## config.mk

```make
export PLATFORM = asap7
export DESIGN_NAME = two_phase_counter_flat
export DESIGN_NICKNAME = d
export VERILOG_FILES = /design/src/rtl/two_phase_counter_if.sv /design/src/rtl/two_phase_counter.sv /design/src/flat_wrapper.sv
export SDC_FILE = /design/constraint.sdc
export NUM_CORES = 1
export LEC_CHECK = 0
export ABC_AREA = 1
export BUFFER_PORTS_ARGS = -buffer_cell BUFx2_ASAP7_75t_R
export CELL_PAD_IN_SITES_DETAIL_PLACEMENT = 1
export CELL_PAD_IN_SITES_GLOBAL_PLACEMENT = 1
export CORE_MARGIN = 1.2
export CORE_UTILIZATION = 35
export CORNER = BC
export DETAILED_ROUTE_END_ITERATION = 8
export GPL_ROUTABILITY_DRIVEN = 0
export PLACE_DENSITY_LB_ADDON = 0.1
export SLEW_MARGIN = 20
export SYNTH_ARGS = -nofsm -noshare
export SYNTH_HDL_FRONTEND = slang
export SYNTH_SLANG_ARGS = --single-unit
export TNS_END_PERCENT = 100
```

## constraint.sdc

```tcl
# times in ps, capacitances in fF
create_clock -name sysclk -period 140 [get_ports sysclk]
set_input_delay 7 -clock sysclk [delete_from_list [all_inputs] [get_ports sysclk]]
set_output_delay 7 -clock sysclk [all_outputs]
set_load 0.5 [all_outputs]
```

## src/rtl/two_phase_counter_if.sv

```systemverilog
// Strobe/control and status bundle of the two-phase counter.
// The sequencer drives the strobes through the master modport.
// The counter drives its registers back through the slave modport.
interface two_phase_counter_if #(
    parameter int WIDTH = 4
) ();
    // Phase strobes and count controls, all sampled on the rising clock edge
    logic             step_a;
    logic             step_b;
    logic             en;
    logic             up;
    logic             load;
    logic [WIDTH-1:0] load_val;

    // Counter state and status flags
    logic [WIDTH-1:0] q;
    logic [WIDTH-1:0] q_slave;
    logic             carry;
    logic             tc;
    logic             settled;
    logic             overlap;

    modport master (
        output step_a, step_b, en, up, load, load_val,
        input  q, q_slave, carry, tc, settled, overlap
    );

    modport slave (
        input  step_a, step_b, en, up, load, load_val,
        output q, q_slave, carry, tc, settled, overlap
    );
endinterface

```

## src/rtl/two_phase_counter.sv

```systemverilog
// Master/slave two-phase counter for the MCS-4 timing and sequencing logic.
// A step_a strobe loads the master with the next value derived from the
// slave. A step_b strobe copies the master into the slave, which completes
// one count. Because the next value is always derived from the slave,
// repeating step_a on its own never advances the count twice.
module two_phase_counter #(
    parameter int WIDTH     = 4,
    parameter int MODULUS   = 2 ** WIDTH,
    parameter int RESET_VAL = 0
) (
    input  logic                 sysclk,
    input  logic                 poc_n,
    two_phase_counter_if.slave   bus
);
    // MODULUS can be 2**WIDTH, so it needs one bit more than the count
    localparam logic [WIDTH:0]   MOD_EXT  = (WIDTH + 1)'(MODULUS);
    localparam logic [WIDTH-1:0] MAX_VAL  = WIDTH'(MODULUS - 1);
    localparam logic [WIDTH-1:0] RST_VAL  = WIDTH'(RESET_VAL);
    localparam logic [WIDTH-1:0] ZERO_VAL = '0;
    localparam logic [WIDTH-1:0] ONE_VAL  = WIDTH'(1);

    logic [WIDTH-1:0] q_reg;
    logic [WIDTH-1:0] q_slave_reg;
    logic             carry_reg;
    logic             settled_reg;
    logic             overlap_reg;

    logic [WIDTH-1:0] master_next;
    logic             carry_next;
    logic [WIDTH:0]   load_ext;
    logic [WIDTH-1:0] load_red;

    // Fold an out-of-range load value back into 0..MODULUS-1
    assign load_ext = {1'b0, bus.load_val} % MOD_EXT;
    assign load_red = load_ext[WIDTH-1:0];

    // Next master value and wrap flag, always computed from the slave
    always_comb begin
        master_next = q_slave_reg;
        carry_next  = 1'b0;
        if (bus.load) begin
            master_next = load_red;
            carry_next  = 1'b0;
        end else if (bus.en && bus.up) begin
            carry_next  = (q_slave_reg == MAX_VAL);
            master_next = (q_slave_reg == MAX_VAL) ? ZERO_VAL : q_slave_reg + ONE_VAL;
        end else if (bus.en) begin
            carry_next  = (q_slave_reg == ZERO_VAL);
            master_next = (q_slave_reg == ZERO_VAL) ? MAX_VAL : q_slave_reg - ONE_VAL;
        end
    end

    // Master and carry: loaded on step_a, held otherwise
    always_ff @(posedge sysclk) begin
        if (!poc_n) begin
            q_reg     <= RST_VAL;
            carry_reg <= 1'b0;
        end else if (bus.step_a) begin
            q_reg     <= master_next;
            carry_reg <= carry_next;
        end
    end

    // Slave: takes the pre-edge master value on step_b
    always_ff @(posedge sysclk) begin
        if (!poc_n) begin
            q_slave_reg <= RST_VAL;
        end else if (bus.step_b) begin
            q_slave_reg <= q_reg;
        end
    end

    // Settled and overlap flags; step_a always unsettles and a same-cycle
    // step_a/step_b is recorded as a sticky sequencing error
    always_ff @(posedge sysclk) begin
        if (!poc_n) begin
            settled_reg <= 1'b1;
            overlap_reg <= 1'b0;
        end else begin
            if (bus.step_a) begin
                settled_reg <= 1'b0;
            end else if (bus.step_b) begin
                settled_reg <= 1'b1;
            end
            if (bus.step_a && bus.step_b) begin
                overlap_reg <= 1'b1;
            end
        end
    end

    assign bus.q       = q_reg;
    assign bus.q_slave = q_slave_reg;
    assign bus.carry   = carry_reg;
    assign bus.settled = settled_reg;
    assign bus.overlap = overlap_reg;
    // Terminal count follows the current direction input
    assign bus.tc      = bus.up ? (q_reg == MAX_VAL) : (q_reg == ZERO_VAL);
endmodule

```

## src/flat_wrapper.sv

```systemverilog
// flat-port wrapper written by rule: the top's interface ports become plain ports
module two_phase_counter_flat 
#(
    parameter int WIDTH     = 4,
    parameter int MODULUS   = 2 ** WIDTH,
    parameter int RESET_VAL = 0
)
  (sysclk, poc_n, bus_step_a, bus_step_b, bus_en, bus_up, bus_load, bus_load_val, bus_q, bus_q_slave, bus_carry, bus_tc, bus_settled, bus_overlap);
  two_phase_counter_if #(.WIDTH(WIDTH)) bus_i ();
  input  logic sysclk;
  input  logic poc_n;
  input wire logic [$bits(bus_i.step_a)-1:0] bus_step_a;
  input wire logic [$bits(bus_i.step_b)-1:0] bus_step_b;
  input wire logic [$bits(bus_i.en)-1:0] bus_en;
  input wire logic [$bits(bus_i.up)-1:0] bus_up;
  input wire logic [$bits(bus_i.load)-1:0] bus_load;
  input wire logic [$bits(bus_i.load_val)-1:0] bus_load_val;
  output wire logic [$bits(bus_i.q)-1:0] bus_q;
  output wire logic [$bits(bus_i.q_slave)-1:0] bus_q_slave;
  output wire logic [$bits(bus_i.carry)-1:0] bus_carry;
  output wire logic [$bits(bus_i.tc)-1:0] bus_tc;
  output wire logic [$bits(bus_i.settled)-1:0] bus_settled;
  output wire logic [$bits(bus_i.overlap)-1:0] bus_overlap;
  assign bus_i.step_a = bus_step_a;
  assign bus_i.step_b = bus_step_b;
  assign bus_i.en = bus_en;
  assign bus_i.up = bus_up;
  assign bus_i.load = bus_load;
  assign bus_i.load_val = bus_load_val;
  assign bus_q = bus_i.q;
  assign bus_q_slave = bus_i.q_slave;
  assign bus_carry = bus_i.carry;
  assign bus_tc = bus_i.tc;
  assign bus_settled = bus_i.settled;
  assign bus_overlap = bus_i.overlap;
  two_phase_counter #(.WIDTH(WIDTH), .MODULUS(MODULUS), .RESET_VAL(RESET_VAL)) u_core (.sysclk(sysclk), .poc_n(poc_n), .bus(bus_i));
endmodule
```

== After elaboration in Yosys (flattened, before gate mapping) ==
Cells that the tools add are included.

* Register bits: 11
* Input bits: 11
* Output and inout bits: 12
* Word-level logic and storage cells: 25

* Add/subtract/negate cells: 2
* Equal/unequal tests: 2
* Multiplexer cells: 11
* Reduce and logical (&&, ||, !) cells: 5

{| class="wikitable"
|+ Operators by type and width
! operator !! number
|-
| 2-to-1 mux 4 bit || 5
|-
| == test 4 bit (second input constant) || 2
|-
| logical NOT 4 bit || 2
|-
| 2-to-1 mux 1 bit || 6
|-
| adder 4 x 1 -> 4 bit (second input constant) || 1
|-
| subtractor 4 x 1 -> 4 bit (second input constant) || 1
|-
| logical AND 1 bit || 2
|-
| nonzero test 2 bit || 1
|}

== Logic depth before layout (Yosys ltp) ==
Gate-level depths: netlist of the first run.

* Word-level depth: 5
* Mapped depth: 8
* Gate-level depth less buffers: 7

== Worst setup path after synthesis of the first run ==
OpenSTA, ideal clock, no wires.

* Kind: register to register
* Start: register u_core.q_slave_reg[1], in the netlist u_core.bus.q_slave[1]
* End: register u_core.q_reg[3], in the netlist u_core.bus.q[3]
* Setup time: 11.4 ps
* Data arrival time: 123.1 ps
* Data required time: 128.6 ps
* Setup slack: 5.5 ps
* Stages on the path, launching flop included: 7
* Buffers on the path: 0
* Clock period less this slack: 134.5 ps
* Path through: DFFHQNx1 > NAND2x1 > NOR2x2 > NAND2x1 > AOI21x1 > OAI21x1 > AOI21x1

* Cells in the longest elaborated chain, start to end: 5
* Elaborated cells between the ends (all ways): 9
* Classes of those cells: add/sub (2); eq/ne (1); mux (5); reduce/logical (1)

{| class="wikitable"
|+ RTL lines
! element !! RTL line !! text
|-
| from (decl) || two_phase_counter.sv:23 || <nowiki>logic [WIDTH-1:0] q_slave_reg;</nowiki>
|-
| from (signal assigned) || two_phase_counter.sv:69 || <nowiki>q_slave_reg <= q_reg;</nowiki>
|-
| subtractor 4 x 1 -> 4 bit or logical NOT 4 bit (tied branches) || two_phase_counter.sv:49 || <nowiki>master_next = (q_slave_reg == ZERO_VAL) ? MAX_VAL : q_slave_reg - ONE_VAL;</nowiki>
|-
| 2-to-1 mux 4 bit || two_phase_counter.sv:49 ||
|-
| 2-to-1 mux 4 bit || two_phase_counter.sv:47 || <nowiki>end else if (bus.en) begin</nowiki>
|-
| 2-to-1 mux 4 bit * || two_phase_counter.sv:44 || <nowiki>end else if (bus.en && bus.up) begin</nowiki>
|-
| 2-to-1 mux 4 bit * || two_phase_counter.sv:41 || <nowiki>if (bus.load) begin</nowiki>
|-
| to (signal assigned) || two_phase_counter.sv:59 || <nowiki>q_reg <= master_next;</nowiki>
|-
| to (decl) || two_phase_counter.sv:22 || <nowiki>logic [WIDTH-1:0] q_reg;</nowiki>
|}

Every way passes the cells marked *; elsewhere a longest branch is shown, timed or not.
A chain may end at the register's enable or synchronous reset.

== Worst setup path in the final report of the first run ==
* Start: register u_core.q_reg[2], in the netlist u_core.bus.q[2]
* End: output port bus_tc

* Cells in the longest elaborated chain, start to end: 2
* Elaborated cells between the ends (all ways): 3
* Classes of those cells: eq/ne (1); mux (1); reduce/logical (1)

{| class="wikitable"
|+ RTL lines
! element !! RTL line !! text
|-
| == test 4 bit or logical NOT 4 bit (tied branches) || two_phase_counter.sv:97 || <nowiki>assign bus.tc = bus.up ? (q_reg == MAX_VAL) : (q_reg == ZERO_VAL);</nowiki>
|-
| 2-to-1 mux 1 bit * || two_phase_counter.sv:97 ||
|-
| to (decl) || flat_wrapper.sv:21 || <nowiki>output wire logic [$bits(bus_i.tc)-1:0] bus_tc;</nowiki>
|}

Marked as above.

==> reports/qor.yml, run 1 <==
status:
  status: "finished with violations"
  violations: "negative setup slack"
worst_setup_path:
  crit_path_end_kind: "output port"
  critical_path_arrival_ps: 141
  path_class: "register to output port"
  start_kind: "register"
  critical_path.max_fanout: 3
  critPathRequiredTime_ps: 133
sta:
  max_slew.worst_pin.slew_ps: 36.1
  fin_crit_ps: 148
  slew_viol_final: 0
  setup_slack_ps: -8.42
  slew_headroom: 0.887
  fin_crit_sh: 1.06
  hold_viol_final: 0
  setup_viol_count_final: 1
  max_freq_mhz: 6740
  finalClockSkew_ps: 0.997
  rsz0062_at_grt: "true"
yosys:
  synth_cell_type_count: 22
  synth_ff_type: "DFFHQNx1"
  synth_async_sr_flop_share: 0
  yosysSeqAreaShare: 0.310
  syn_nets: 95
  yosysWarnings: 1
  syn_avg_cell_area_um2: 0.123
  synth_seq_cells: 11
  synthCells: 84
  syn_area_um2: 10.4
floorplanning:
  io_pins: 23
  num_rows: 19
  die_area_um2: 61.4
  die_h_um: 7.84
  die_w_um: 7.84
  core_um2: 27.4
  start_util: 0.377
grt:
  grt_pass1_vias: 912
  grt_overflow_total: 0
  grt_max_degree: 11
  grt.total_usage: 0.0520
  grt_pass1_wl_um: 389
drt:
  drt_pass1_iterations: 2
  vias_per_cell: 5.26
  wire_per_inst_um: 1.46
  drc: 0
  wirelength_um: 245
  ant_nets: 0
  via_count: 884
  drt_iter0_drc: 32
pwr:
  p_total_uw: 318
  power.density_nw_per_um2: 21000
  ir_drop_mv: 7.23
  power.leakage_uw: 0.00946
cells_and_area:
  drive_gt1_frac: 0.569
  nets: 142
  antenna_cells: 0
  final_cell_mix: "BUFx2, BUFx3, NAND2x1"
  fillers: 219
  area_growth_pct: 46.3
  multiInputGateArea_um2: 6.09
  register_area_um2: 3.24
  final_common_cell: "BUFx2"
clocking:
  clk_pin_slew_ps: 16
  cts.htree.levels: 1
  cts_tree: "done"
  clock_sink_count: 11
  cts_max_path_buffers: 2
  cts_root_buf: "BUFx2"
  numCtsBuffers: 3
  clock_latency_ps: 29
hold_path:
  hp-class: "input port to register"
placement:
  dp_slack_ps: -4.08
  dp_hpwl_um: 196
  io_buffers: 22
run:
  max-cap-violations: 0
## metal layers
metal	track usage	vias up	wire length [um]
M1	-	368	-
M2	0.0949	465	92
M3	0.110	34	122
M4	0.0303	17	19
M5	0.0184	0	10
M6	0	0	0
M7	0	-	0
## worst max-delay path, cell delays in order, from the launching register on
cell and delay [ps]:
DFFHQNx1 46, INVx2 10, OR5x1 31, NAND2x1 11, BUFx3 13
## worst paths after layout
check                        startpoint                 end  slack [ps]  depth (start not counted)
setup / recovery        u_core.bus.q[2]              bus_tc          -8                          4
hold / removal          bus_load_val[2]     u_core.bus.q[2]           1                          4
setup reg to reg  u_core.bus.q_slave[0]     u_core.bus.q[3]           6                          6
hold reg to reg      u_core.bus.settled  u_core.bus.settled          46                          3
## cell usage after synthesis (2+ instances only)
master / number / area (um^2)
AOI21x1: 7 / 0.816
INVx1: 13 / 0.569
NOR2x2: 2 / 0.292
OAI21x1: 7 / 0.816
INVx2: 3 / 0.175
AOI22x1: 4 / 0.583
DFFHQNx1: 11 / 3.21
INVx3: 2 / 0.146
OR5x1: 2 / 0.233
OA211x2: 4 / 0.467
AND2x2: 4 / 0.350
NOR2x1: 4 / 0.350
NAND2x2: 2 / 0.292
NAND2x1: 11 / 0.962
## per-stage QoR
step                      TNS, ps  cells  hold slack [ps]  utilization  instance area, um^2
after floorplan                 0     84             2.72            -                 10.4
after global placement      -2.55    149             21.7        0.491                 13.5
after detailed placement    -6.19    149             21.6        0.491                 13.5
after CTS                   -8.54    164            0.842        0.536                 14.7
after global routing        -14.4    168            0.931        0.552                 15.1
final                       -8.42    168             1.10        0.552                 15.1
## timing repair
action                                  in CTS  in global routing
setup buffers                                6                  4
resized for setup                            4                  4
hold buffers                                 5                  0
pin swaps                                    2                  1
hold endpoints to repair                     5                  0
endpoints found under the setup margin       1                  4
## logic make-up (layout without fill, tap and decap cells)
family / Yosys count / after routing / synth area share
compound gates: 26 / 26 / 0.311
buf+inv: 20 / 66 / 0.107
flops: 11 / 11 / 0.310
simple gates: 27 / 27 / 0.272
## area by class of cell
class                           instances  share of cell area
Inverter                               18              0.0626
Timing Repair Buffer                   44               0.229
Clock buffer                            4              0.0192
Tap cell                               38              0.0731
Sequential cell                        11               0.214
Multi-Input combinational cell         53               0.402
## where the power goes
group	switching, uW	internal [uW]	total, uW
registers	8.71	128	137
clock network	40.2	37.9	78.1
logic	50.7	52.3	103
(Power assumes the default switching activity.)
==> run 2, diff against run 1 <==
GPL_TIMING_DRIVEN = 0   (was not set)
SETUP_SLACK_MARGIN = 2.0   (was not set)
==> reports/qor.yml, run 2 (synthesized netlist as in run 1, its figures left out) <==
status:
  status: "finished with violations"
  violations: "negative setup slack"
sta:
  rsz0062_at_grt: "true"
  fin_crit_ps: 148
  setup_viol_count_final: 1
  finalClockSkew_ps: 0.847
  slew_headroom: 0.870
  hold_viol_final: 0
  setup_slack_ps: -8.37
  fin_crit_sh: 1.06
  max_freq_mhz: 6740
  max_slew.worst_pin.slew_ps: 41.5
  slew_viol_final: 0
grt:
  grt_pass1_vias: 916
  grt_overflow_total: 0
  grt_pass1_wl_um: 381
  grt.total_usage: 0.0501
  grt_max_degree: 11
cells_and_area:
  register_area_um2: 3.22
  final_common_cell: "BUFx2"
  area_growth_pct: 44.8
  fin_area_um2: 15.0
  fillers: 221
  nets: 140
  multiInputGateArea_um2: 6.09
  drive_gt1_frac: 0.547
  antenna_cells: 0
  final_cell_mix: "BUFx2, BUFx3, INVx1, NAND2x1, DFFHQNx1"
worst_setup_path:
  critical_path_arrival_ps: 141
  path_class: "register to output port"
  critical_path.max_stage_delay_ps: 39
  crit_family: "simple AND/OR/NAND/NOR gates"
  worst-r2r-setup-slack_ps: 6
  cp_num_buf_inv: 2
  slowest_stage: "DFFHQNx1"
  critical_path.max_fanout: 2
  start_kind: "register"
  cpMostUsedCell: "BUFx3"
  critPathRequiredTime_ps: 133
  crit_path_end_kind: "output port"
  path_cells: "BUFx3 -> OR5x1 -> NAND2x1 -> BUFx3"
pwr:
  power.leakage_uw: 0.00936
  ir_drop_mv: 6.13
  power.density_nw_per_um2: 21200
drt:
  wire_per_inst_um: 1.39
  dr_wl_m4_um: 24
  wirelength_um: 230
  vias_per_cell: 5.32
  routed-wl-m3_um: 116
  drt_pass1_iterations: 2
  wl_m2_um: 78
  drc: 0
  ant_nets: 0
  via_count: 883
  drt_iter0_drc: 5
hold_path:
  hp-class: "input port to register"
placement:
  dp_hpwl_um: 180
  place_area_um2: 13.0
  io_buffers: 21
  dp_slack_ps: -0.0741
floorplanning:
  num_rows: 19
  core_um2: 27.4
  die_area_um2: 61.4
  io_pins: 23
  die_h_um: 7.84
  start_util: 0.377
  die_w_um: 7.84
clocking:
  cts_tree: "done"
  cts_max_path_buffers: 2
  clock_sink_count: 11
  clk_pin_slew_ps: 16
  cts.htree.levels: 1
  numCtsBuffers: 3
  clock_latency_ps: 30
  cts_root_buf: "BUFx2"
run:
  max-cap-violations: 0
==> run 2: cell count changes in the layout (fill, tap and decap cells not counted), sizes merged <==
cell | previous run | this run
BUF | 48 | 46
==> run 2: per-stage QoR <==
stage | TNS (ps) | util | power [uW] | hold slack [ps] | instances
after floorplan | 0 | - | 197 | 2.72 | 84
after global placement | 0 | 0.474 | 222 | 22.2 | 143
after detailed placement | -0.0741 | 0.474 | 223 | 21.9 | 143
after CTS | -8.61 | 0.527 | 313 | 1.05 | 161
after global routing | -14.4 | 0.547 | 328 | 1.13 | 166
final | -8.37 | 0.547 | 317 | 0.734 | 166
==> run 2: path summary, 6_finish.rpt <==
check | from | depth (start not counted) | end
hold reg to reg | u_core.bus.carry | 3 | u_core.bus.carry
hold / removal | bus_load_val[2] | 4 | u_core.bus.q[2]
setup / recovery | u_core.bus.q[3] | 4 | bus_tc
setup reg to reg | u_core.bus.q_slave[2] | 6 | u_core.bus.carry
==> run 2: where the power goes <==
part | internal [uW] | total (uW) | leakage, uW | switching [uW]
registers | 128 | 135 | 0.00180 | 7.16
logic | 51.9 | 103 | 0.00738 | 51.4
clock network | 37.9 | 79.2 | 0.000174 | 41.3
total | 218 | 317 | 0.00936 | 99.9
==> run 2: repair_timing <==
item	CTS	global route
endpoints found under the setup margin	2	4
hold buffers	6	0
hold endpoints to repair	5	0
pin swaps	2	4
setup buffers	8	5
resized for setup	3	3
==> run 2: layout make-up <==
class                           instances  area share
Sequential cell                        11       0.215
Multi-Input combinational cell         53       0.407
Tap cell                               38      0.0739
Timing Repair Buffer                   40       0.208
Buffer                                  2      0.0146
Inverter                               18      0.0623
Clock buffer                            4      0.0195
==> run 2: routing by layer <==
metal	GRT usage	share of wire	vias up
M1	-	-	364
M2	0.0927	0.34	462
M3	0.103	0.50	43
M4	0.0275	0.10	14
M5	0.0212	0.043	0
M6	0	0	0
M7	0	0	-
==> run 2: worst register-to-register path: stages (launching register included) <==
cell and delay, ps:
DFFHQNx1 52, NAND2x1 15, NOR2x2 12, NAND2x1 8
AOI21x1 14, OAI21x1 13, AOI21x1 10
==> run 3, diff against run 2 <==
clock period = 138 ps   (was 140 ps; I/O delays follow)
==> reports/qor.yml, run 3 (synthesized netlist as in run 1, its figures left out) <==
sta:
  hold_viol_final: 0
  rsz0062_at_grt: "true"
  setup_slack_ps: -10.2
  setup_viol_count_final: 1
  max_freq_mhz: 6750
  fin_crit_ps: 148
  slew_viol_final: 0
  slew_headroom: 0.855
  max_slew.worst_pin.slew_ps: 46.3
  fin_crit_sh: 1.07
  whs_ps: 0.517
  finalClockSkew_ps: 1.12
drt:
  drt_pass1_iterations: 2
  wire_per_inst_um: 1.40
  dr_wl_m4_um: 25
  wirelength_um: 234
  top_layer: "M5"
  vias_per_cell: 5.25
  routed-wl-m3_um: 118
  drc: 0
  drt_iter0_drc: 1
  ant_nets: 0
  via_count: 876
  wl_m2_um: 80
clocking:
  cts_max_path_buffers: 2
  cts_root_buf: "BUFx2"
  cts.htree.levels: 1
  clock_latency_ps: 30
  numCtsBuffers: 3
  clock_sink_count: 11
  cts_tree: "done"
  clk_pin_slew_ps: 16
placement:
  place_area_um2: 13.0
  dp_slack_ps: -2.07
  io_buffers: 21
  dp_hpwl_um: 180
worst_setup_path:
  r2r_end: "u_core.bus.carry"
  crit_end: "bus_tc"
  start_kind: "register"
  cpMostUsedCell: "BUFx3"
  r2r-start: "u_core.bus.q_slave[0]"
  path_cells: "BUFx3 -> OR5x1 -> NAND2x1 -> BUFx3"
  r2r_cells: 7
  crit_path_end_kind: "output port"
  worst-r2r-setup-slack_ps: 3
  critical_path_arrival_ps: 141
  path_class: "register to output port"
  critPathLaunch: "u_core.bus.q[3]"
  critPathRequiredTime_ps: 131
  slowest_stage: "DFFHQNx1"
  critical_path.max_stage_delay_ps: 39
  critical_path.max_fanout: 2
floorplanning:
  die_w_um: 7.84
  core_um2: 27.4
  num_rows: 19
  die_h_um: 7.84
  io_pins: 23
  start_util: 0.377
  die_area_um2: 61.4
pwr:
  cell_internal_pwr_uw: 224
  ir_drop_mv: 6.26
  power.density_nw_per_um2: 21400
  p_sw_frac: 0.317
  seqPwrFrac: 0.420
  share_comb_of_total_power: 0.334
  p_switching_uw: 104
  clkPwrFrac: 0.246
  power.leakage_uw: 0.00958
grt:
  grt_pass1_vias: 924
  grt.total_usage: 0.0502
  grt_max_degree: 11
  grt_overflow_total: 0
  grt_pass1_wl_um: 381
status:
  violations: "negative setup slack"
  status: "finished with violations"
run:
  max-cap-violations: 0
cells_and_area:
  final_common_cell: "BUFx2"
  drive_gt1_frac: 0.566
  area_growth_pct: 48.0
  final_cell_mix: "BUFx2, BUFx3, INVx1, DFFHQNx1, NAND2x1"
  fin_area_um2: 15.3
  antenna_cells: 0
  nets: 141
hold_path:
  hp-class: "input port to register"
## run 3: changes by cell type in the layout (fill, tap and decap cells not counted)
cell,before,now
BUFx6f,1,2
NAND2x1,10,9
NAND2x2,3,4
NOR3x1,1,0
NOR3x2,0,1
## run 3: power by group through the flow
stage               Combinational (uW)  Clock (uW)  Sequential [uW]
finish                             109        80.5              138
global route                       116        84.3              138
CTS                                101        81.1              137
detailed placement                84.2           0              142
global placement                  83.5           0              141
floorplan                         59.0           0              141
## run 3: final cells by class
class,count,area [um^2]
timing repair buffer,41,3.27
clock buffer,4,0.292
buffer,2,0.219
inverter,18,0.933
tap,38,1.11
multi-input combinational,53,6.28
fill,219,12.1
sequential,11,3.22
## run 3: critical path, delay by kind of cell, from the launching register on
kind / cells / cell delay (ps)
buf+inv: 2 / 29
simple gates: 2 / 43
flops: 1 / 39
## run 3: metal layers
layer | vias up | global-route usage
M7 | - | 0
M4 | 14 | 0.0275
M6 | 0 | 0
M1 | 365 | -
M2 | 461 | 0.0927
M3 | 36 | 0.104
M5 | 0 | 0.0212
## run 3: what timing repair did
item                       4_1_cts  5_1_grt
setup buffers                    9        5
resized for setup                4        4
hold buffers                     6        0
pin swaps                        3        8
hold endpoints to repair         5        0
setup endpoints to repair        3        4
cloned                           0        0
## run 3: worst min path at each step
stage	start	end	slack, ps	cells after the start
floorplan	poc_n	u_core.bus.settled	3	1
finish	bus_load_val[2]	u_core.bus.q[2]	0.5	4
global route	bus_load_val[2]	u_core.bus.q[2]	1	4
global placement	poc_n	u_core.bus.settled	22	2
detailed placement	poc_n	u_core.bus.settled	22	2
CTS	bus_load_val[2]	u_core.bus.q[2]	0.9	4
## run 3: through the flow
| step | total power (uW) | instances | util | TNS (ps) |
|---|---|---|---|---|
| floorplan | 200 | 84 | - | 0 |
| global placement | 225 | 143 | 0.474 | -0.909 |
| detailed placement | 226 | 143 | 0.474 | -3.10 |
| CTS | 319 | 162 | 0.531 | -10.5 |
| global route | 338 | 167 | 0.559 | -21.6 |
| finish | 327 | 167 | 0.559 | -10.2 |
